The PDK used here is IHP SG13G2 with a modified .lib file: the timing, capacitance and power values were changed, while the .lef, .gds and wire RC files are unchanged. All results below are for the modified .lib, and differ from what the original PDK gives.

File: src/rtl/lrsc_reservation_unit.sv
// lrsc_reservation_unit
// Tracks one LR/SC reservation per hart at granule resolution. Each SC gets
// a registered success/fail verdict one cycle after it is presented.
// Reservations are lost to foreign stores, foreign successful SCs, the
// hart's own SC or store, lifetime expiry, and reset.
module lrsc_reservation_unit #(
    parameter int NUM_HARTS    = 2,
    parameter int ADDR_WIDTH   = 32,
    parameter int GRANULE_BITS = 2,
    parameter int TIMEOUT      = 64
) (
    input  logic                            clk,
    input  logic                            rst,
    input  logic [NUM_HARTS-1:0]            req_valid,
    input  logic [2*NUM_HARTS-1:0]          req_op,
    input  logic [ADDR_WIDTH*NUM_HARTS-1:0] req_addr,
    output logic [NUM_HARTS-1:0]            resp_valid,
    output logic [NUM_HARTS-1:0]            sc_success,
    output logic [NUM_HARTS-1:0]            reserved_flag,
    output logic [NUM_HARTS-1:0]            conflict_pulse
);

    localparam int TW = ADDR_WIDTH - GRANULE_BITS;
    // Keep the counter at least one bit wide so TIMEOUT=0 still elaborates
    localparam int CW = (TIMEOUT > 0) ? $clog2(TIMEOUT + 1) : 1;
    localparam logic [CW-1:0] CNT_LOAD = CW'(TIMEOUT);

    localparam logic [1:0] OP_LR = 2'b01;
    localparam logic [1:0] OP_SC = 2'b10;
    localparam logic [1:0] OP_ST = 2'b11;

    logic [NUM_HARTS-1:0] valid_q, valid_d;
    logic [TW-1:0]        tag_q [NUM_HARTS];
    logic [TW-1:0]        tag_d [NUM_HARTS];
    logic [CW-1:0]        cnt_q [NUM_HARTS];
    logic [CW-1:0]        cnt_d [NUM_HARTS];

    logic [TW-1:0]        req_tag [NUM_HARTS];
    logic [NUM_HARTS-1:0] is_lr, is_sc, is_st;
    logic [NUM_HARTS-1:0] sc_ok, sc_win, killer, foreign_kill;

    // Granule bits below the tag never take part in matching
    logic unused_addr_bits;
    assign unused_addr_bits = ^req_addr;

    // Decode requests and resolve SC arbitration among harts
    always_comb begin
        for (int i = 0; i < NUM_HARTS; i++) begin
            req_tag[i] = req_addr[ADDR_WIDTH*i+GRANULE_BITS +: TW];
            is_lr[i]   = req_valid[i] && (req_op[2*i +: 2] == OP_LR);
            is_sc[i]   = req_valid[i] && (req_op[2*i +: 2] == OP_SC);
            is_st[i]   = req_valid[i] && (req_op[2*i +: 2] == OP_ST);
            sc_ok[i]   = is_sc[i] && valid_q[i] && (tag_q[i] == req_tag[i]);
        end
        // A lower-index hart with an eligible SC to the same granule takes it;
        // whether that hart itself wins or loses to an even lower one, i loses.
        for (int i = 0; i < NUM_HARTS; i++) begin
            sc_win[i] = sc_ok[i];
            for (int j = 0; j < NUM_HARTS; j++) begin
                if (j < i && sc_ok[j] && (req_tag[j] == req_tag[i]))
                    sc_win[i] = 1'b0;
            end
            killer[i] = is_st[i] || sc_win[i];
        end
    end

    // Compute each hart's next reservation: expire, then kill, then LR install
    always_comb begin
        for (int j = 0; j < NUM_HARTS; j++) begin
            foreign_kill[j] = 1'b0;
            for (int i = 0; i < NUM_HARTS; i++) begin
                if (i != j && killer[i] && valid_q[j] && (req_tag[i] == tag_q[j]))
                    foreign_kill[j] = 1'b1;
            end

            valid_d[j] = valid_q[j];
            tag_d[j]   = tag_q[j];
            cnt_d[j]   = cnt_q[j];

            if (TIMEOUT > 0 && valid_q[j]) begin
                cnt_d[j] = cnt_q[j] - CW'(1);
                if (cnt_q[j] == CW'(1) || cnt_q[j] == '0)
                    valid_d[j] = 1'b0;
            end

            if (foreign_kill[j] || is_sc[j] ||
                (is_st[j] && valid_q[j] && (tag_q[j] == req_tag[j])))
                valid_d[j] = 1'b0;

            if (is_lr[j]) begin
                valid_d[j] = 1'b1;
                tag_d[j]   = req_tag[j];
                cnt_d[j]   = CNT_LOAD;
            end
        end
    end

    // Reservation state and registered verdict/conflict outputs
    always_ff @(posedge clk) begin
        if (rst) begin
            valid_q        <= '0;
            resp_valid     <= '0;
            sc_success     <= '0;
            conflict_pulse <= '0;
            for (int i = 0; i < NUM_HARTS; i++) begin
                tag_q[i] <= '0;
                cnt_q[i] <= '0;
            end
        end else begin
            valid_q        <= valid_d;
            resp_valid     <= is_sc;
            sc_success     <= sc_win;
            conflict_pulse <= foreign_kill;
            for (int i = 0; i < NUM_HARTS; i++) begin
                tag_q[i] <= tag_d[i];
                cnt_q[i] <= cnt_d[i];
            end
        end
    end

    assign reserved_flag = valid_q;

endmodule

File: config.mk
export PLATFORM = ihp-sg13g2
export DESIGN_NAME = lrsc_reservation_unit
export DESIGN_NICKNAME = d
export VERILOG_FILES = /design/src/rtl/lrsc_reservation_unit.sv
export SDC_FILE = /design/constraint.sdc
export NUM_CORES = 1
export LEC_CHECK = 0
export BUFFER_PORTS_ARGS = -buffer_cell sg13g2_buf_2
export CAP_MARGIN = 40
export CORE_ASPECT_RATIO = 0.9
export CORE_MARGIN = 20
export CORE_UTILIZATION = 35
export DETAILED_ROUTE_END_ITERATION = 10
export LIB_FILES = /design/modified/sg13g2_stdcell_typ_1p20V_25C.lib
export PLACE_DENSITY = 0.6
export SYNTH_ARGS = -nofsm -noshare
export SYNTH_HDL_FRONTEND = slang
export SYNTH_SLANG_ARGS = --single-unit
File: constraint.sdc
create_clock -name clk -period 3.3 [get_ports clk]
set_clock_uncertainty 0.05 [all_clocks]
set_input_delay 0.33 -clock clk [delete_from_list [all_inputs] [get_ports clk]]
set_output_delay 0.33 -clock clk [all_outputs]
set_load 0.01 [all_outputs]
File: ihp-sg13g2_excerpts/config.mk
# From ihp-sg13g2/config.mk (excerpt)
# The design's config.mk overrides what is set with ?=.
export DONT_USE_CELLS += \
sg13g2_lgcp_1 \
sg13g2_sighold \
sg13g2_slgcp_1 \
sg13g2_dfrbp_2
export MIN_ROUTING_LAYER    ?= Metal2
export MAX_ROUTING_LAYER    ?= Metal5
File: ihp-sg13g2_excerpts/tech.lef
# From ihp-sg13g2/lef/sg13g2_tech.lef (excerpt)
LAYER Metal2
  TYPE ROUTING ;
  DIRECTION VERTICAL ;
  PITCH 0.48 ;
  WIDTH 0.20 ;
END Metal2
LAYER Metal3
  TYPE ROUTING ;
  DIRECTION HORIZONTAL ;
  PITCH 0.42 ;
  WIDTH 0.20 ;
END Metal3
LAYER Metal4
  TYPE ROUTING ;
  DIRECTION VERTICAL ;
  PITCH 0.48 ;
  WIDTH 0.20 ;
END Metal4
LAYER Metal5
  TYPE ROUTING ;
  DIRECTION HORIZONTAL ;
  PITCH 0.42 ;
  WIDTH 0.20 ;
END Metal5
# From ihp-sg13g2/lef/sg13g2_stdcell.lef (excerpt)
SITE CoreSite
  CLASS CORE ;
  SIZE 0.48 BY 3.78 ;
END CoreSite
File: ihp-sg13g2_excerpts/setRC.tcl
# From ihp-sg13g2/setRC.tcl (excerpt)
# kohm/um and pF/um, for estimates until the routed wires are extracted.
set_layer_rc -layer Metal2 -resistance 2.53519E-03 -capacitance 1.69121E-04
set_layer_rc -layer Metal3 -resistance 1.54329E-03 -capacitance 1.82832E-04
set_layer_rc -layer Metal4 -resistance 6.31424E-04 -capacitance 1.66454E-04
set_layer_rc -layer Metal5 -resistance 6.84051E-04 -capacitance 8.57431E-05
set_wire_rc -signal -resistance 2.07259E-03 -capacitance 1.73072E-04
set_wire_rc -clock -resistance 2.48603E-03 -capacitance 1.44812E-04
File: ihp-sg13g2_excerpts/modified/cells.lib
/* modified .lib: these are not the original PDK's values */
/* An excerpt, not the whole library; the values are the modified ones that the flow read. Cells:
   for some kinds of gate, the type with the most instances after synthesis of run 1. Some cells of
   the worst setup path after synthesis of run 1 are included. Delay tables are given for some arcs
   of that path, cut to the rows and columns near its slews and loads. Of an arc's conditions, only
   those that set its delay on the path are kept. Further tables are examples, with their first few
   index points only. Other cells, attributes and tables are omitted. */
/* /design/modified/sg13g2_stdcell_typ_1p20V_25C.lib (modified) */
library (sg13g2_stdcell_typ_1p20V_25C) {
  delay_model : table_lookup;
  capacitive_load_unit (1,pf);
  leakage_power_unit : "1pW";
  time_unit : "1ns";
  voltage_unit : "1V";
  nom_voltage : 1.2;
  power_lut_template (POWER_7x7ds1) {
    variable_1 : input_transition_time;
    variable_2 : total_output_net_capacitance;
  }
  lu_table_template (TIMING_DELAY_7x7ds1) {
    variable_1 : input_net_transition;
    variable_2 : total_output_net_capacitance;
  }
  power_lut_template (passive_POWER_7x1ds1) {
    variable_1 : input_transition_time;
  }
  cell (sg13g2_a21o_1) {
    area : 12.7008;
    pin (X) {
      direction : "output";
      function : "((A1*A2)+B1)";
      max_capacitance : 0.3;
      timing () {
        related_pin : "A1";
        timing_sense : positive_unate;
        timing_type : combinational;
        when : "!B1";
        cell_fall (TIMING_DELAY_7x7ds1) {
          index_1 ("0.0186, 0.0966");
          index_2 ("0.001, 0.0234");
          values ( \
            "0.0681032, 0.115196", \
            "0.0902164, 0.13781" \
          );
        }
      }
    }
    pin (A1) {
      direction : "input";
      capacitance : 0.00255453;
    }
    pin (A2) {
      direction : "input";
      capacitance : 0.0026389;
    }
    pin (B1) {
      direction : "input";
      capacitance : 0.00247373;
    }
  }
  cell (sg13g2_a21oi_1) {
    area : 9.072;
    cell_leakage_power : 124.78;
    pin (Y) {
      direction : "output";
      function : "!((A1*A2)+B1)";
      max_capacitance : 0.3;
    }
    pin (A1) {
      direction : "input";
      capacitance : 0.00283308;
    }
    pin (A2) {
      direction : "input";
      capacitance : 0.00286652;
    }
    pin (B1) {
      direction : "input";
      capacitance : 0.00270559;
    }
  }
  cell (sg13g2_and2_1) {
    area : 9.072;
    cell_leakage_power : 151.371;
    pin (X) {
      direction : "output";
      function : "(A*B)";
      max_capacitance : 0.3;
      timing () {
        related_pin : "A";
        timing_sense : positive_unate;
        timing_type : combinational;
        cell_rise (TIMING_DELAY_7x7ds1) {
          index_1 ("0.0186, 0.0966");
          index_2 ("0.001, 0.0234");
          values ( \
            "0.0464082, 0.0945574", \
            "0.068941, 0.117772" \
          );
        }
      }
    }
    pin (A) {
      direction : "input";
      capacitance : 0.00272054;
    }
    pin (B) {
      direction : "input";
      capacitance : 0.00271365;
    }
  }
  cell (sg13g2_buf_1) {
    area : 7.2576;
    cell_leakage_power : 166.579;
    pin (X) {
      direction : "output";
      function : "A";
      max_capacitance : 0.3;
    }
    pin (A) {
      direction : "input";
      capacitance : 0.00228602;
    }
  }
  cell (sg13g2_buf_4) {
    area : 14.5152;
    pin (X) {
      direction : "output";
      function : "A";
      max_capacitance : 1.2;
      timing () {
        related_pin : "A";
        timing_sense : positive_unate;
        timing_type : combinational;
        cell_fall (TIMING_DELAY_7x7ds1) {
          index_1 ("0.0186, 0.0966, 0.174");
          index_2 ("0.001, 0.0936, 0.156");
          values ( \
            "0.0643179, 0.130445, 0.166921", \
            "0.10284, 0.170007, 0.206644", \
            "0.128261, 0.197576, 0.23418" \
          );
        }
      }
    }
    pin (A) {
      direction : "input";
      capacitance : 0.00373917;
    }
  }
  cell (sg13g2_dfrbpq_1) {
    area : 48.9888;
    cell_leakage_power : 832.141;
    pin (Q) {
      direction : "output";
      function : "IQ";
      max_capacitance : 0.3;
      timing () {
        related_pin : "CLK";
        timing_sense : non_unate;
        timing_type : rising_edge;
        cell_rise (TIMING_DELAY_7x7ds1) {
          index_1 ("0.0186, 0.0966");
          index_2 ("0.001, 0.0234");
          values ( \
            "0.118797, 0.168383", \
            "0.147351, 0.197374" \
          );
        }
      }
    }
    pin (CLK) {
      direction : "input";
      capacitance : 0.00235423;
      internal_power () {
        rise_power (passive_POWER_7x1ds1) {
          index_1 ("0.0186, 0.0966, 0.174");
          values ( \
            "0.0177853, 0.0171634, 0.0172059" \
          );
        }
      }
    }
    pin (D) {
      direction : "input";
      capacitance : 0.00120668;
    }
    pin (RESET_B) {
      direction : "input";
      capacitance : 0.00432366;
    }
    ff (IQ,IQN) {
      clear : "RESET_B'";
      clocked_on : "CLK";
      next_state : "D";
    }
  }
  cell (sg13g2_inv_1) {
    area : 5.4432;
    cell_leakage_power : 80.6441;
    pin (Y) {
      direction : "output";
      function : "!(A)";
      max_capacitance : 0.3;
      timing () {
        related_pin : "A";
        timing_sense : negative_unate;
        timing_type : combinational;
        cell_rise (TIMING_DELAY_7x7ds1) {
          index_1 ("0.0186, 0.0966");
          index_2 ("0.001, 0.0234");
          values ( \
            "0.0213873, 0.0882928", \
            "0.0414267, 0.132474" \
          );
        }
      }
    }
    pin (A) {
      direction : "input";
      capacitance : 0.00326889;
    }
  }
  cell (sg13g2_nand2_1) {
    area : 7.2576;
    cell_leakage_power : 90.9951;
    pin (Y) {
      direction : "output";
      function : "!(A*B)";
      max_capacitance : 0.3;
      timing () {
        related_pin : "A";
        timing_sense : negative_unate;
        timing_type : combinational;
        cell_rise (TIMING_DELAY_7x7ds1) {
          index_1 ("0.0186, 0.0966");
          index_2 ("0.001, 0.0234, 0.039");
          values ( \
            "0.0206734, 0.0790429, 0.118387", \
            "0.0397721, 0.117857, 0.158605" \
          );
        }
      }
      internal_power () {
        related_pin : "B";
        rise_power (POWER_7x7ds1) {
          index_1 ("0.0186, 0.0966, 0.174");
          index_2 ("0.001, 0.0234");
          values ( \
            "0.00239769, 0.00257904", \
            "0.00221017, 0.00241171", \
            "0.00235317, 0.00233591" \
          );
        }
      }
    }
    pin (A) {
      direction : "input";
      capacitance : 0.00337654;
    }
    pin (B) {
      direction : "input";
      capacitance : 0.0034844;
    }
  }
  cell (sg13g2_nor4_1) {
    area : 10.8864;
    cell_leakage_power : 183.562;
    pin (Y) {
      direction : "output";
      function : "!(A+B+C+D)";
      max_capacitance : 0.3;
      timing () {
        related_pin : "A";
        timing_sense : negative_unate;
        timing_type : combinational;
        cell_rise (TIMING_DELAY_7x7ds1) {
          index_1 ("0.0186, 0.0966, 0.174");
          index_2 ("0.001, 0.0234, 0.039");
          values ( \
            "0.113553, 0.37495, 0.554651", \
            "0.138338, 0.4005, 0.580655", \
            "0.154852, 0.419422, 0.599934" \
          );
        }
      }
    }
    pin (A) {
      direction : "input";
      capacitance : 0.00250887;
    }
    pin (B) {
      direction : "input";
      capacitance : 0.00252252;
    }
    pin (C) {
      direction : "input";
      capacitance : 0.00249676;
    }
    pin (D) {
      direction : "input";
      capacitance : 0.00237938;
    }
  }
  cell (sg13g2_o21ai_1) {
    area : 9.072;
    cell_leakage_power : 238.083;
    pin (Y) {
      direction : "output";
      function : "!((A1+A2)*B1)";
      max_capacitance : 0.3;
      timing () {
        related_pin : "A1";
        timing_sense : negative_unate;
        timing_type : combinational;
        cell_rise (TIMING_DELAY_7x7ds1) {
          index_1 ("0.0186, 0.0966");
          index_2 ("0.001, 0.0234, 0.039");
          values ( \
            "0.05481, 0.183374, 0.271407", \
            "0.0781856, 0.209946, 0.298211" \
          );
        }
      }
    }
    pin (A1) {
      direction : "input";
      capacitance : 0.00293325;
    }
    pin (A2) {
      direction : "input";
      capacitance : 0.00290632;
    }
    pin (B1) {
      direction : "input";
      capacitance : 0.00279238;
    }
  }
  cell (sg13g2_or4_1) {
    area : 14.5152;
    cell_leakage_power : 151.413;
    pin (X) {
      direction : "output";
      function : "(A+B+C+D)";
      max_capacitance : 0.3;
      timing () {
        related_pin : "B";
        timing_sense : positive_unate;
        timing_type : combinational;
        cell_fall (TIMING_DELAY_7x7ds1) {
          index_1 ("0.0186, 0.0966");
          index_2 ("0.001, 0.0234");
          values ( \
            "0.159566, 0.236067", \
            "0.182909, 0.259548" \
          );
        }
      }
    }
    pin (A) {
      direction : "input";
      capacitance : 0.00302778;
    }
    pin (B) {
      direction : "input";
      capacitance : 0.00292167;
    }
    pin (C) {
      direction : "input";
      capacitance : 0.00288334;
    }
    pin (D) {
      direction : "input";
      capacitance : 0.00278728;
    }
  }
  cell (sg13g2_tiehi) {
    area : 7.2576;
    cell_leakage_power : 76.6473;
    pin (L_HI) {
      direction : "output";
      function : "1";
    }
  }
  cell (sg13g2_xnor2_1) {
    area : 14.5152;
    cell_leakage_power : 360.319;
    pin (Y) {
      direction : "output";
      function : "!(A^B)";
      max_capacitance : 0.3;
      internal_power () {
        related_pin : "B";
        rise_power (POWER_7x7ds1) {
          index_1 ("0.0186, 0.0966");
          index_2 ("0.001, 0.0234");
          values ( \
            "0.011932, 0.0118824", \
            "0.0114262, 0.0116627" \
          );
        }
      }
    }
    pin (A) {
      direction : "input";
      capacitance : 0.00466609;
    }
    pin (B) {
      direction : "input";
      capacitance : 0.0042233;
    }
  }
  cell (sg13g2_xor2_1) {
    area : 14.5152;
    pin (X) {
      direction : "output";
      function : "(A^B)";
      max_capacitance : 0.3;
      timing () {
        related_pin : "A";
        timing_sense : positive_unate;
        timing_type : combinational;
        when : "!B";
        cell_fall (TIMING_DELAY_7x7ds1) {
          index_1 ("0.0186, 0.0966");
          index_2 ("0.001, 0.0234");
          values ( \
            "0.0850272, 0.144714", \
            "0.113085, 0.173755" \
          );
        }
      }
    }
    pin (A) {
      direction : "input";
      capacitance : 0.00476857;
    }
    pin (B) {
      direction : "input";
      capacitance : 0.00426256;
    }
  }
}
# results with the modified .lib
## Yosys cells after proc, flatten, opt, wreduce, memory -nomap -nowiden

Memories as Yosys holds them, arrays and structs flattened.
Cells that the tools add are included.

| cells by class | value |
|---|---|
| add/sub/neg operators | 2 |
| multipliers | 0 |
| div/mod/pow operators | 0 |
| order comparisons | 0 |
| equality and inequality tests | 13 |
| shift-type cells | 0 |
| multiplexer cells | 24 |
| bitwise operators | 4 |
| reduce and logical (&&, ||, !) cells | 29 |

Operators with widths:

| cell | number |
|---|---|
| 30-bit == test | 5 |
| 30-bit two-way mux | 4 |
| 7-bit two-way mux | 6 |
| 1-bit logical AND | 19 |
| 7-bit by 1-bit == test with 1-bit output, second input constant | 2 |
| 7-bit logical NOT | 2 |
| 1-bit two-way mux | 14 |
| 7-bit by 1-bit subtractor with 7-bit output, second input constant | 2 |
| 2-bit == test, second input constant | 4 |
| 1-bit logical OR | 8 |
| 2-bit by 1-bit == test with 1-bit output, second input constant | 2 |
| 1-bit OR | 4 |

| storage, ports and cells | value |
|---|---|
| flip-flop bits (word level) | 8 |
| latch bits | 0 |
| bits in writable memories | 74 |
| ROM bits | 0 |
| bits of input ports | 72 |
| output and inout port bits | 8 |
| logic and storage cells | 78 |
| memories kept | 2 |

Memory list:

| memory | words | width | read ports | clocked after Yosys merged registers in | wr ports | RTL line | RTL |
|---|---|---|---|---|---|---|---|
| tag_q | 2 | 30 | 2 | 0 | 2 | 33 | `logic [TW-1:0] tag_q [NUM_HARTS];` |
| cnt_q | 2 | 7 | 2 | 0 | 2 | 35 | `logic [CW-1:0] cnt_q [NUM_HARTS];` |

## Logic depth before layout (Yosys ltp)

Gate-level depths: netlist of run 1.

| depth | value |
|---|---|
| depth after elaboration | 14 |
| mapped depth | 7 |
| gate-level depth less buffers | 6 |

## Worst setup path after synthesis of run 1

Ideal clock, no wire load.

| timing | value |
|---|---|
| kind | input port to flip-flop |
| start point | in req_addr[10] |
| end point | reg valid_q[0], in the netlist reserved_flag[0] |
| setup time | 0.093 ns |
| data arrival time | 1.133 ns |
| required time | 3.157 ns |
| setup slack | 2.024 ns |
| stages | 7 |
| path buffers | 1 |
| path through | buf_4 -> xor2_1 -> or4_1 -> or4_1 -> or4_1 -> a21o_1 -> o21ai_1 |

| on the way | value |
|---|---|
| longest elaborated chain between the ends | 12 |
| elaborated cells on any way between the ends | 14 |
| those cells by class | eq/ne: 2; mux: 4; reduce/logical: 8 |

RTL lines:

| what | RTL line | RTL |
|---|---|---|
| start: declaration | 16 | `input logic [ADDR_WIDTH*NUM_HARTS-1:0] req_addr,` |
| 30-bit == test | 53, 87 |  |
| 1-bit logical AND | 53 | `sc_ok[i] = is_sc[i] && valid_q[i] && (tag_q[i] == req_tag[i]);` |
| 1-bit logical AND | 60 | `if (j < i && sc_ok[j] && (req_tag[j] == req_tag[i]))` |
| 1-bit two-way mux | 60 |  |
| 1-bit logical OR | 63 | `killer[i] = is_st[i] \|\| sc_win[i];` |
| 1-bit logical AND (2 in series) | 72 | `if (i != j && killer[i] && valid_q[j] && (req_tag[i] == tag_q[j]))` |
| 1-bit two-way mux | 72 |  |
| 1-bit logical OR | 86 | `if (foreign_kill[j] \|\| is_sc[j] \|\|` |
| 1-bit logical OR * | 86 |  |
| 1-bit two-way mux * | 86 |  |
| 1-bit two-way mux * | 90 | `if (is_lr[j]) begin` |
| end signal: assignment | 110 | `valid_q <= valid_d;` |
| end: declaration | 32 | `logic [NUM_HARTS-1:0] valid_q, valid_d;` |

Every way passes the cells marked *; elsewhere a longest branch is shown, timed or not.
A chain may end at the register's enable or synchronous reset.

## Cells and area after synthesis of run 1, for the excerpt's cell types

Cells by type:

| cell | number | area of all instances (um^2) |
|---|---|---|
| nand2_1 | 129 | 936.2 |
| dfrbpq_1 | 82 | 4017.1 |
| xnor2_1 | 82 | 1190.2 |
| xor2_1 | 82 | 1190.2 |
| a21oi_1 | 67 | 607.8 |
| nor4_1 | 30 | 326.6 |
| buf_1 | 22 | 159.7 |
| or4_1 | 13 | 188.7 |
| o21ai_1 | 8 | 72.6 |
| inv_1 | 6 | 32.7 |
| and2_1 | 3 | 27.2 |
| buf_4 | 1 | 14.5 |
| a21o_1 | 1 | 12.7 |
| tiehi | 1 | 7.3 |
| types not in the excerpt (16) | 115 | 1210.1 |
| total | 642 | 9993.6 |

## Cell delays on the worst setup path before layout of run 1

Ideal clock, no wire load.

| start of the path | value |
|---|---|
| kind | input port to flip-flop |
| input arrival | 0.3300 ns |

Arcs:

| cell | timing arc | transitions | input transition (ns) | fanout | output load (pF) | cell delay (ns) | arrival at the output (ns) |
|---|---|---|---|---|---|---|---|
| buf_4 | A to X | fall to fall | 0.0000 | 5 | 0.0216 | 0.0698 | 0.3998 |
| xor2_1 | A to X | fall to fall | 0.0317 | 1 | 0.0029 | 0.0948 | 0.4946 |
| or4_1 | B to X | fall to fall | 0.0390 | 1 | 0.0030 | 0.1726 | 0.6671 |
| or4_1 | A to X | fall to fall | 0.0371 | 1 | 0.0028 | 0.1757 | 0.8428 |
| or4_1 | C to X | fall to fall | 0.0366 | 1 | 0.0026 | 0.1568 | 0.9996 |
| a21o_1 | A1 to X | fall to fall | 0.0359 | 1 | 0.0028 | 0.0769 | 1.0765 |
| o21ai_1 | A1 to Y | fall to rise | 0.0202 | 1 | 0.0012 | 0.0564 | 1.1329 |

| end of the path | value |
|---|---|
| data arrival time | 1.1329 ns |
| required time | 3.1566 ns |
| setup slack | 2.0237 ns |

# results with the modified .lib
==> flow_summary_export.csv, run 1 <==
group,metric,value,unit
status,outcome,"finished with violations",
status,violations,"max-fanout violations",
placement,pre_cts_ws,1.406,ns
routing,ant_nets,0,
critical_path,r2r-end,"conflict_pulse[0]$_SDFF_PP0_",
timing,setup_tns,0,ns
run,max_cap_violations,0,
critical_path,cp.arrival,1.71,ns
hold_path,hold_path_class,"input pin to flip-flop",
clock_network,cts_buffer_depth,2,
power,total_power,3.765,mW
clock_network,post_cts_resized,0,
floorplanning,die_w,218.1,µm
timing,fin_crit_sh,46.72,%
logic_synthesis,synth_area_per_cell,15.57,µm²
grt,antenna_found_initial,0,
hold_path,min_to,"tag_q[0][17]$_SDFFE_PP0P_",
grt,overflow,0,
placement,dp_hpwl,21.34,mm
power,switching_share,13.86,%
floorplanning,fp.coreArea,27520,µm²
final_layout,n_fill_cell,1727,
power,switchingPower,0.5220,mW
floorplanning,initial_core_util,36.31,%
clock_network,root_buffer,"buf_8",
critical_path,reg2reg_slack,1.90,ns
clock_network,cts_tree,"done",
logic_synthesis,seq_area_frac_synth,40.20,%
critical_path,path_buf_inv,4,
floorplanning,rows,41,
hold_path,hold_depth,3,
critical_path,max_stage_delay,0.61,ns
routing,vias_per_cell,5.984,
logic_synthesis,yosysTopAreaCell,"dfrbpq_1",
final_layout,layout-drive-gt1-share,13.51,%
clock_network,htree_levels,4,
final_layout,n_antenna_cell,0,
grt,grt_max_degree,17,
routing,drt-initial-drc-count,257,
power,power.density,311.3,nW/µm²
grt,grt_pass1_vias,5217,
critical_path,crit_family,"simple AND/OR/NAND/NOR gates",
critical_path,worstPathCellList,"buf_2 -> inv_1 -> nor3_1 -> buf_2 -> buf_1 -> nand2_1 -> a21oi_1",
timing,fin_ws,1.758,ns
logic_synthesis,synth.distinct_cells,30,
power,cellLeakagePower,1370,nW
timing,worst_slew_pin_slew,0.7704,ns
final_layout,nets,889,
logic_synthesis,synth_top_area_share,40.20,%
logic_synthesis,yosys_warnings,1,
power,power_frac_comb,8.4,%
clock_network,clk_latency,0.32,ns
final_layout,layout_commonest_cell,"nand2_1",
floorplanning,fp.dieH,200.3,µm
timing,slew_headroom,69.28,%
routing,via_count,4961,
clock_network,tritoncts.num_buffers,17,
timing,drv_fanout,1,
power,intPower,3.242,mW
routing,drc_errors,0,
critical_path,critPathKind,"input pin to flip-flop",
logic_synthesis,synth_top_flop_cell,"dfrbpq_1",
timing,hold_viol_final,0,
timing,rsz0062_at_grt,"false",
logic_synthesis,ys_ff_latch,82,
final_layout,final_cell_mix,"nand2_1, buf_2",
routing,wl_per_cell,30.55,µm
critical_path,rr_worst_depth,6,
grt,grt_usage,7.875,%
power,p_clk_share,31.7,%
critical_path,cpMostUsedCell,"buf_2",
logic_synthesis,syn_inst,642,
critical_path,cp.depth,7,
critical_path,r2r_start,"tag_q[0][35]$_SDFFE_PP0P_",
critical_path,crit_path_max_fanout,8,
timing,drv_slew,0,
floorplanning,taps,0,
routing,dr.pass1.iters,5,
timing,min_period,1.542,ns
routing,routed-wl-metal3,12.05,mm
critical_path,cp_slowest_cell,"nor3_1",
placement,gp_congestion,0.5730,
critical_path,critPathCaptureType,"flip-flop",
final_layout,syn_to_final_growth,21.02,%
routing,wirelength,25.33,mm
clock_network,cts_setup_buffers,0,
routing,route.metal4.wl,1.021,mm
logic_synthesis,syn_area,9994,µm²
grt,grt_pass1_wl,37.32,mm
floorplanning,ios,80,
critical_path,crit_required,3.47,ns
clock_network,clk_pin_slew,0.03,ns
critical_path,cp-start-kind,"input pin",
timing,finalSetupViolCount,0,
routing,metal2_length,12.13,mm
logic_synthesis,synth.top_cells.by_area,"dfrbpq_1, xnor2_1, xor2_1, nand2_1, a21oi_1",
clock_network,cts_sinks,82,
hold_path,hp-start,"req_addr[19]",
timing,clock.fmax,0.6486,GHz
floorplanning,die-area,43690,µm²
power,ir_worst_vdd,0.01037,V
clock_network,cts_hold_buf,0,
placement,port_buffers,75,
power,pwr-share-seq,59.9,%
==> worst register-to-register path: stages, from the launching register on <==
cell and delay, ns:
dfrbpq_1 0.16, xor2_1 0.12, nor4_1 0.27, nand4_1 0.33, nor4_2 0.21, a22oi_1 0.07, nor4_2 0.10
==> power by group through the flow <==
stage / Sequential [mW] / Clock [mW] / Combinational (mW)
6_report: 2.26 / 1.19 / 0.316
3_3_place_gp: 2.28 / 0 / 0.307
5_1_grt: 2.26 / 1.26 / 0.339
3_5_place_dp: 2.28 / 0 / 0.308
2_1_floorplan: 2.27 / 0 / 0.197
4_1_cts: 2.26 / 1.22 / 0.310
==> metrics by stage <==
step                      hold WS [ns]  instance area, µm²  std cells  utilization (%)
after floorplan                 0.1581               10580        723                -
after global placement          0.1710               11220        798            40.76
after detailed placement        0.1728               11220        798            40.76
after CTS                       0.1080               12090        829            43.94
after global routing            0.1162               12090        829            43.94
final                           0.1453               12090        829            43.94
==> cells in the mapped netlist, drive strengths merged (5+ instances only) <==
master	instances
nand4	43
nand2	129
nor4	34
nor3	12
buf	28
inv	6
nand2b	5
xnor2	82
dfrbpq	82
a21oi	67
nand3	6
o21ai	8
nor2	16
xor2	82
or4	13
nor2b	13
==> sequential cells by signal, indices dropped and copies added (netlist names) <==
register and flops:
cnt_q 14, conflict_pulse 2, reserved_flag 2, resp_valid 2, sc_success 2, tag_q 60
==> worst max-delay path by stage <==
stage	from	endpoint
4_1_cts	req_op[0]	tag_q[0][26]$_SDFFE_PP0P_
3_5_place_dp	req_op[0]	tag_q[0][26]$_SDFFE_PP0P_
3_3_place_gp	req_op[0]	tag_q[0][26]$_SDFFE_PP0P_
2_1_floorplan	req_addr[10]	reserved_flag[0]$_SDFF_PP0_
6_report	req_op[0]	tag_q[0][29]$_SDFFE_PP0P_
5_1_grt	req_op[0]	tag_q[0][29]$_SDFFE_PP0P_
==> cell type report <==
| cell class | count | area [µm²] | area share [%] |
|---|---|---|---|
| flip-flops and latches | 82 | 4017 | 33.21 |
| multi-input cells | 525 | 5688 | 47.03 |
| clock buffers | 31 | 876.4 | 7.246 |
| repair buffers | 103 | 885.4 | 7.321 |
| tie cells | 82 | 595.1 | 4.920 |
| inverters | 6 | 32.66 | 0.2700 |
==> layer usage <==
layer / track usage (%) / vias up / part of all wire [%]
Metal3: 13.84 / 174 / 48
Metal1: - / 2553 / -
Metal5: 0 / - / 0.49
Metal2: 17.76 / 2214 / 48
Metal4: 0.3703 / 20 / 4.0
==> cells by family after synthesis <==
kind of cell              share of synthesized area (%)
buffers and inverters                             2.814
xor gates and xnor gates                          23.82
other                                           0.07262
DFF                                               40.20
and+or+nand+nor                                   25.94
AOI/OAI and AO/OA                                 7.153
Power figures use the tool's default switching activity.
==> run 2: changes to the inputs <==
--- a/config.mk
+++ b/config.mk
@@ -12,7 +12,7 @@
 export CORE_UTILIZATION = 35
 export DETAILED_ROUTE_END_ITERATION = 10
 export LIB_FILES = /design/modified/sg13g2_stdcell_typ_1p20V_25C.lib
-export PLACE_DENSITY = 0.6
+export PLACE_DENSITY = 0.62
 export SYNTH_ARGS = -nofsm -noshare
 export SYNTH_HDL_FRONTEND = slang
 export SYNTH_SLANG_ARGS = --single-unit
==> constraint.sdc (replaced) <==
create_clock -name clk -period 1.4 [get_ports clk]
set_clock_uncertainty 0.05 [all_clocks]
set_input_delay 0.14 -clock clk [delete_from_list [all_inputs] [get_ports clk]]
set_output_delay 0.14 -clock clk [all_outputs]
set_load 0.01 [all_outputs]
# results with the modified .lib
==> flow_summary_export.csv, run 2 (synthesized netlist as in run 1, its figures left out) <==
group,metric,value,unit
critical_path,critPathKind,"input pin to flip-flop",
final_layout,final_cell_mix,"nand2_1, buf_2",
placement,dp.cells,812,
clock_network,cts_sinks,82,
placement,pre_cts_ws,0.05019,ns
clock_network,cts_buffer_depth,2,
clock_network,htree_levels,4,
floorplanning,taps,0,
final_layout,instances_no_fill,904,
clock_network,cts_tree,"done",
final_layout,register_area,4017,µm²
timing,fin_ws,-0.01417,ns
routing,drc_errors,0,
power,cellLeakagePower,1305,nW
final_layout,layout_commonest_cell,"nand2_1",
grt,grt_pass1_vias,5531,
final_layout,syn_to_final_growth,32.72,%
grt,grt_pass1_wl,39.11,mm
grt,grt_max_degree,17,
timing,fin_hold_ws,0.02472,ns
final_layout,top_regs,"tag_q (60), cnt_q (14)",
final_layout,layout-drive-gt1-share,14.05,%
critical_path,crit_path_max_fanout,4,
routing,vias_per_cell,5.861,
routing,drt-initial-drc-count,349,
run,max_cap_violations,0,
floorplanning,ios,80,
timing,finalSetupViolCount,2,
placement,port_buffers,75,
placement,dp_hpwl,22.11,mm
grt,overflow,0,
floorplanning,fp.coreArea,27520,µm²
timing,drv_fanout,1,
routing,wl_per_cell,29.55,µm
final_layout,nets,964,
floorplanning,die-area,43690,µm²
final_layout,top_register,"tag_q",
placement,gp_congestion,0.6052,
timing,setup_tns,-0.02501,ns
timing,drv_slew,0,
critical_path,critPathCaptureType,"flip-flop",
clock_network,clk_latency,0.31,ns
timing,slew_headroom,88.06,%
timing,fin_crit_sh,101.0,%
final_layout,multiInputGateArea,5699,µm²
timing,worst_slew_pin_slew,0.2994,ns
routing,wirelength,26.71,mm
status,outcome,"finished with violations",
timing,clock.fmax,0.7071,GHz
routing,via_count,5298,
timing,hold_viol_final,0,
grt,antenna_found_initial,0,
clock_network,cts_setup_buffers,0,
final_layout,utilization,48.19,%
floorplanning,die_w,218.1,µm
floorplanning,rows,41,
critical_path,crit_required,1.57,ns
hold_path,hold_path_class,"input pin to flip-flop",
final_layout,n_antenna_cell,0,
final_layout,fin_area,13260,µm²
critical_path,cp.arrival,1.58,ns
floorplanning,initial_core_util,36.31,%
final_layout,n_fill_cell,1663,
power,ir_worst_vdd,0.01794,V
status,violations,"max-fanout violations, negative setup slack",
power,total_power,8.998,mW
power,power.density,678.4,nW/µm²
routing,dr.pass1.iters,4,
placement,placed_area,11380,µm²
clock_network,clk_pin_slew,0.03,ns
floorplanning,fp.dieH,200.3,µm
timing,min_period,1.414,ns
routing,ant_nets,0,
grt,grt_usage,8.244,%
final_layout,largest_reg_flops,60,
critical_path,cp-start-kind,"input pin",
timing,rsz0062_at_grt,"true",
clock_network,tritoncts.num_buffers,17,
clock_network,root_buffer,"buf_8",
-- run 2: cell count changes in the layout (fill, tap and decap cells not counted) --
cell / previous run / this run
nor4_2: 4 / 5
dlygate4sd3_1: 0 / 61
buf_2: 90 / 101
buf_8: 1 / 3
buf_4: 0 / 1
nor4_1: 30 / 29
-- run 2: area by class of cell --
| cell class | count | area share (%) |
|---|---|---|
| multi-input cells | 525 | 42.97 |
| flip-flops and latches | 82 | 30.29 |
| tie cells | 82 | 4.487 |
| clock buffers | 31 | 6.607 |
| repair buffers | 178 | 15.40 |
| inverters | 6 | 0.2462 |
-- run 2: metal layers --
metal	track usage, %	up-vias	wire [µm]
Metal4	0.1851	16	1170
Metal2	19.49	2387	13240
Metal5	0.06323	-	111
Metal3	13.90	194	12190
Metal1	-	2701	-
-- run 2: repair_timing --
item	CTS	global route
gates resized for setup	0	2
setup endpoints to repair	0	3
hold buffers	61	0
hold endpoints to repair	62	0
-- run 2: worst max-delay path: stages --
cell           delay [ns]
dlygate4sd3_1        0.37
buf_2                0.11
xor2_1               0.14
nor4_1               0.17
nand4_1              0.25
or4_1                0.23
a21o_1               0.09
o21ai_1              0.07
-- run 2: where the power goes --
group | internal, mW | switching, mW | total [mW]
registers | 5.27 | 0.0504 | 5.32
logic | 0.444 | 0.435 | 0.879
clock network | 2.04 | 0.762 | 2.80
total | 7.75 | 1.25 | 9.00
-- run 2: worst paths after layout --
kind	start	endpoint	slack, ns	depth (start not counted)
worst max register to register	tag_q[0][8]$_SDFFE_PP0P_	reserved_flag[0]$_SDFF_PP0_	0.09	6
worst min-delay path	req_op[3]	reserved_flag[1]$_SDFF_PP0_	0.02	4
worst min register to register	cnt_q[0][0]$_SDFFE_PP0P_	cnt_q[0][0]$_SDFFE_PP0P_	0.18	2
worst max-delay path	req_addr[21]	reserved_flag[0]$_SDFF_PP0_	-0.01	8
==> run 3: changes to the inputs <==
--- a/config.mk
+++ b/config.mk
@@ -11,6 +11,7 @@
 export CORE_MARGIN = 20
 export CORE_UTILIZATION = 35
 export DETAILED_ROUTE_END_ITERATION = 10
+export HOLD_SLACK_MARGIN = 0.15
 export LIB_FILES = /design/modified/sg13g2_stdcell_typ_1p20V_25C.lib
 export PLACE_DENSITY = 0.62
 export SYNTH_ARGS = -nofsm -noshare
# results with the modified .lib
==> flow_summary_export.csv, run 3 (synthesized netlist as in run 1, its figures left out) <==
group,metric,value,unit
placement,port_buffers,75,
timing,worst_slew_pin_slew,0.2641,ns
timing,clock.fmax,0.7254,GHz
routing,drc_errors,0,
clock_network,root_buffer,"buf_8",
final_layout,nets,986,
grt,antenna_found_initial,0,
status,violations,"max-fanout violations",
timing,setup_tns,0,ns
status,outcome,"finished with violations",
hold_path,hp-start,"cnt_q[0][0]$_SDFFE_PP0P_",
grt,grt_pass1_wl,39.42,mm
critical_path,r2r-end,"reserved_flag[0]$_SDFF_PP0_",
final_layout,largest_reg_flops,60,
grt,grt_max_degree,17,
hold_path,hold_depth,2,
floorplanning,ios,80,
critical_path,crit_path_max_fanout,3,
routing,wirelength,26.99,mm
critical_path,cp.arrival,1.55,ns
final_layout,top_regs,"tag_q (60), cnt_q (14)",
run,max_cap_violations,0,
critical_path,cp-start-kind,"input pin",
timing,finalSetupViolCount,0,
placement,gp_congestion,0.6052,
power,cellLeakagePower,1289,nW
grt,grt_pass1_vias,5580,
grt,overflow,0,
clock_network,htree_levels,4,
routing,via_count,5401,
timing,drv_fanout,1,
floorplanning,rows,41,
routing,dr.pass1.iters,4,
timing,drv_slew,0,
timing,slew_headroom,89.47,%
final_layout,syn_to_final_growth,36.06,%
clock_network,tritoncts.num_buffers,17,
critical_path,r2r_start,"tag_q[0][8]$_SDFFE_PP0P_",
clock_network,clk_pin_slew,0.03,ns
clock_network,cts_tree,"done",
hold_path,hold_path_class,"flip-flop to flip-flop",
floorplanning,taps,0,
routing,wl_per_cell,29.14,µm
final_layout,top_register,"tag_q",
placement,dp_hpwl,22.11,mm
routing,ant_nets,0,
routing,drt-initial-drc-count,355,
critical_path,rr_worst_depth,7,
power,power.density,663.6,nW/µm²
power,ir_worst_vdd,0.01874,V
critical_path,critPathKind,"input pin to flip-flop",
final_layout,layout_commonest_cell,"nand2_1",
timing,hold_viol_final,0,
clock_network,cts_buffer_depth,2,
floorplanning,initial_core_util,36.31,%
critical_path,reg2reg_slack,0.16,ns
timing,fin_crit_sh,98.47,%
floorplanning,die_w,218.1,µm
critical_path,crit_required,1.57,ns
hold_path,min_to,"cnt_q[0][0]$_SDFFE_PP0P_",
timing,min_period,1.379,ns
final_layout,n_antenna_cell,0,
final_layout,layout-drive-gt1-share,14.04,%
timing,fin_hold_ws,0.1798,ns
clock_network,clk_latency,0.31,ns
floorplanning,fp.coreArea,27520,µm²
clock_network,cts_sinks,82,
critical_path,critPathCaptureType,"flip-flop",
grt,grt_usage,8.298,%
floorplanning,fp.dieH,200.3,µm
final_layout,final_cell_mix,"nand2_1, buf_2",
floorplanning,die-area,43690,µm²
routing,vias_per_cell,5.833,
==> run 3: cell count changes in the layout (fill, tap and decap cells not counted), sizes merged <==
cell,change
buf,+5
dlygate4sd3,+17
==> run 3: final cells by class <==
class                           count  area [µm²]
Timing Repair Buffer              200        2366
Tie cell                           82       595.1
Fill cell                        1637       13930
Sequential cell                    82        4017
Multi-Input combinational cell    525        5710
Inverter                            6       32.66
Clock buffer                       31       876.4
==> run 3: worst max-delay path by stage <==
| stage | cells past startpoint | start | slack, ns | to |
|---|---|---|---|---|
| after floorplan | 7 | req_addr[10] | 0.31 | reserved_flag[0]$_SDFF_PP0_ |
| after global placement | 8 | req_addr[39] | 0.07 | conflict_pulse[0]$_SDFF_PP0_ |
| after detailed placement | 8 | req_addr[39] | 0.05 | conflict_pulse[0]$_SDFF_PP0_ |
| after CTS | 9 | req_addr[39] | 0.005 | conflict_pulse[0]$_SDFF_PP0_ |
| after global routing | 10 | req_addr[10] | -0.005 | reserved_flag[1]$_SDFF_PP0_ |
| final | 9 | req_addr[39] | 0.02 | reserved_flag[0]$_SDFF_PP0_ |
==> run 3: per-layer routing <==
metal | global-route usage, % | wire (µm) | vias to the layer above
Metal5 | 0.06323 | 125 | -
Metal1 | - | - | 2749
Metal4 | 0.2057 | 1295 | 19
Metal2 | 19.68 | 13320 | 2441
Metal3 | 13.93 | 12250 | 192
==> run 3: timing repair <==
item	in CTS	in global routing
gates resized for setup	0	4
hold buffers	78	0
endpoints found under the setup margin	0	4
hold endpoints to repair	72	0
setup buffers	0	5
==> run 3: critical path: stages <==
cell and delay (ns):
dlygate4sd3_1 0.37, buf_2 0.09, buf_1 0.10, xnor2_1 0.17, nand4_1 0.14, or4_1 0.19, or4_1 0.18, a21o_1 0.09
o21ai_1 0.07
==> run 3: report_power, final <==
part	internal, mW	switching [mW]	total [mW]
registers	5.27	0.0507	5.32
logic	0.465	0.438	0.904
clock network	2.04	0.762	2.80
==> run 3: metrics by stage <==
step                cell area (µm²)  instances  utilization, %  setup WS (ns)  power, mW
global route                  13600        926           49.40      -0.004657      9.240
detailed placement            11380        812           41.34        0.05019      6.113
floorplan                     10580        723               -         0.3137      5.814
CTS                           13530        921           49.15       0.004827      9.050
finish                        13600        926           49.40        0.02146      9.024
global placement              11380        812           41.34        0.07456      6.107
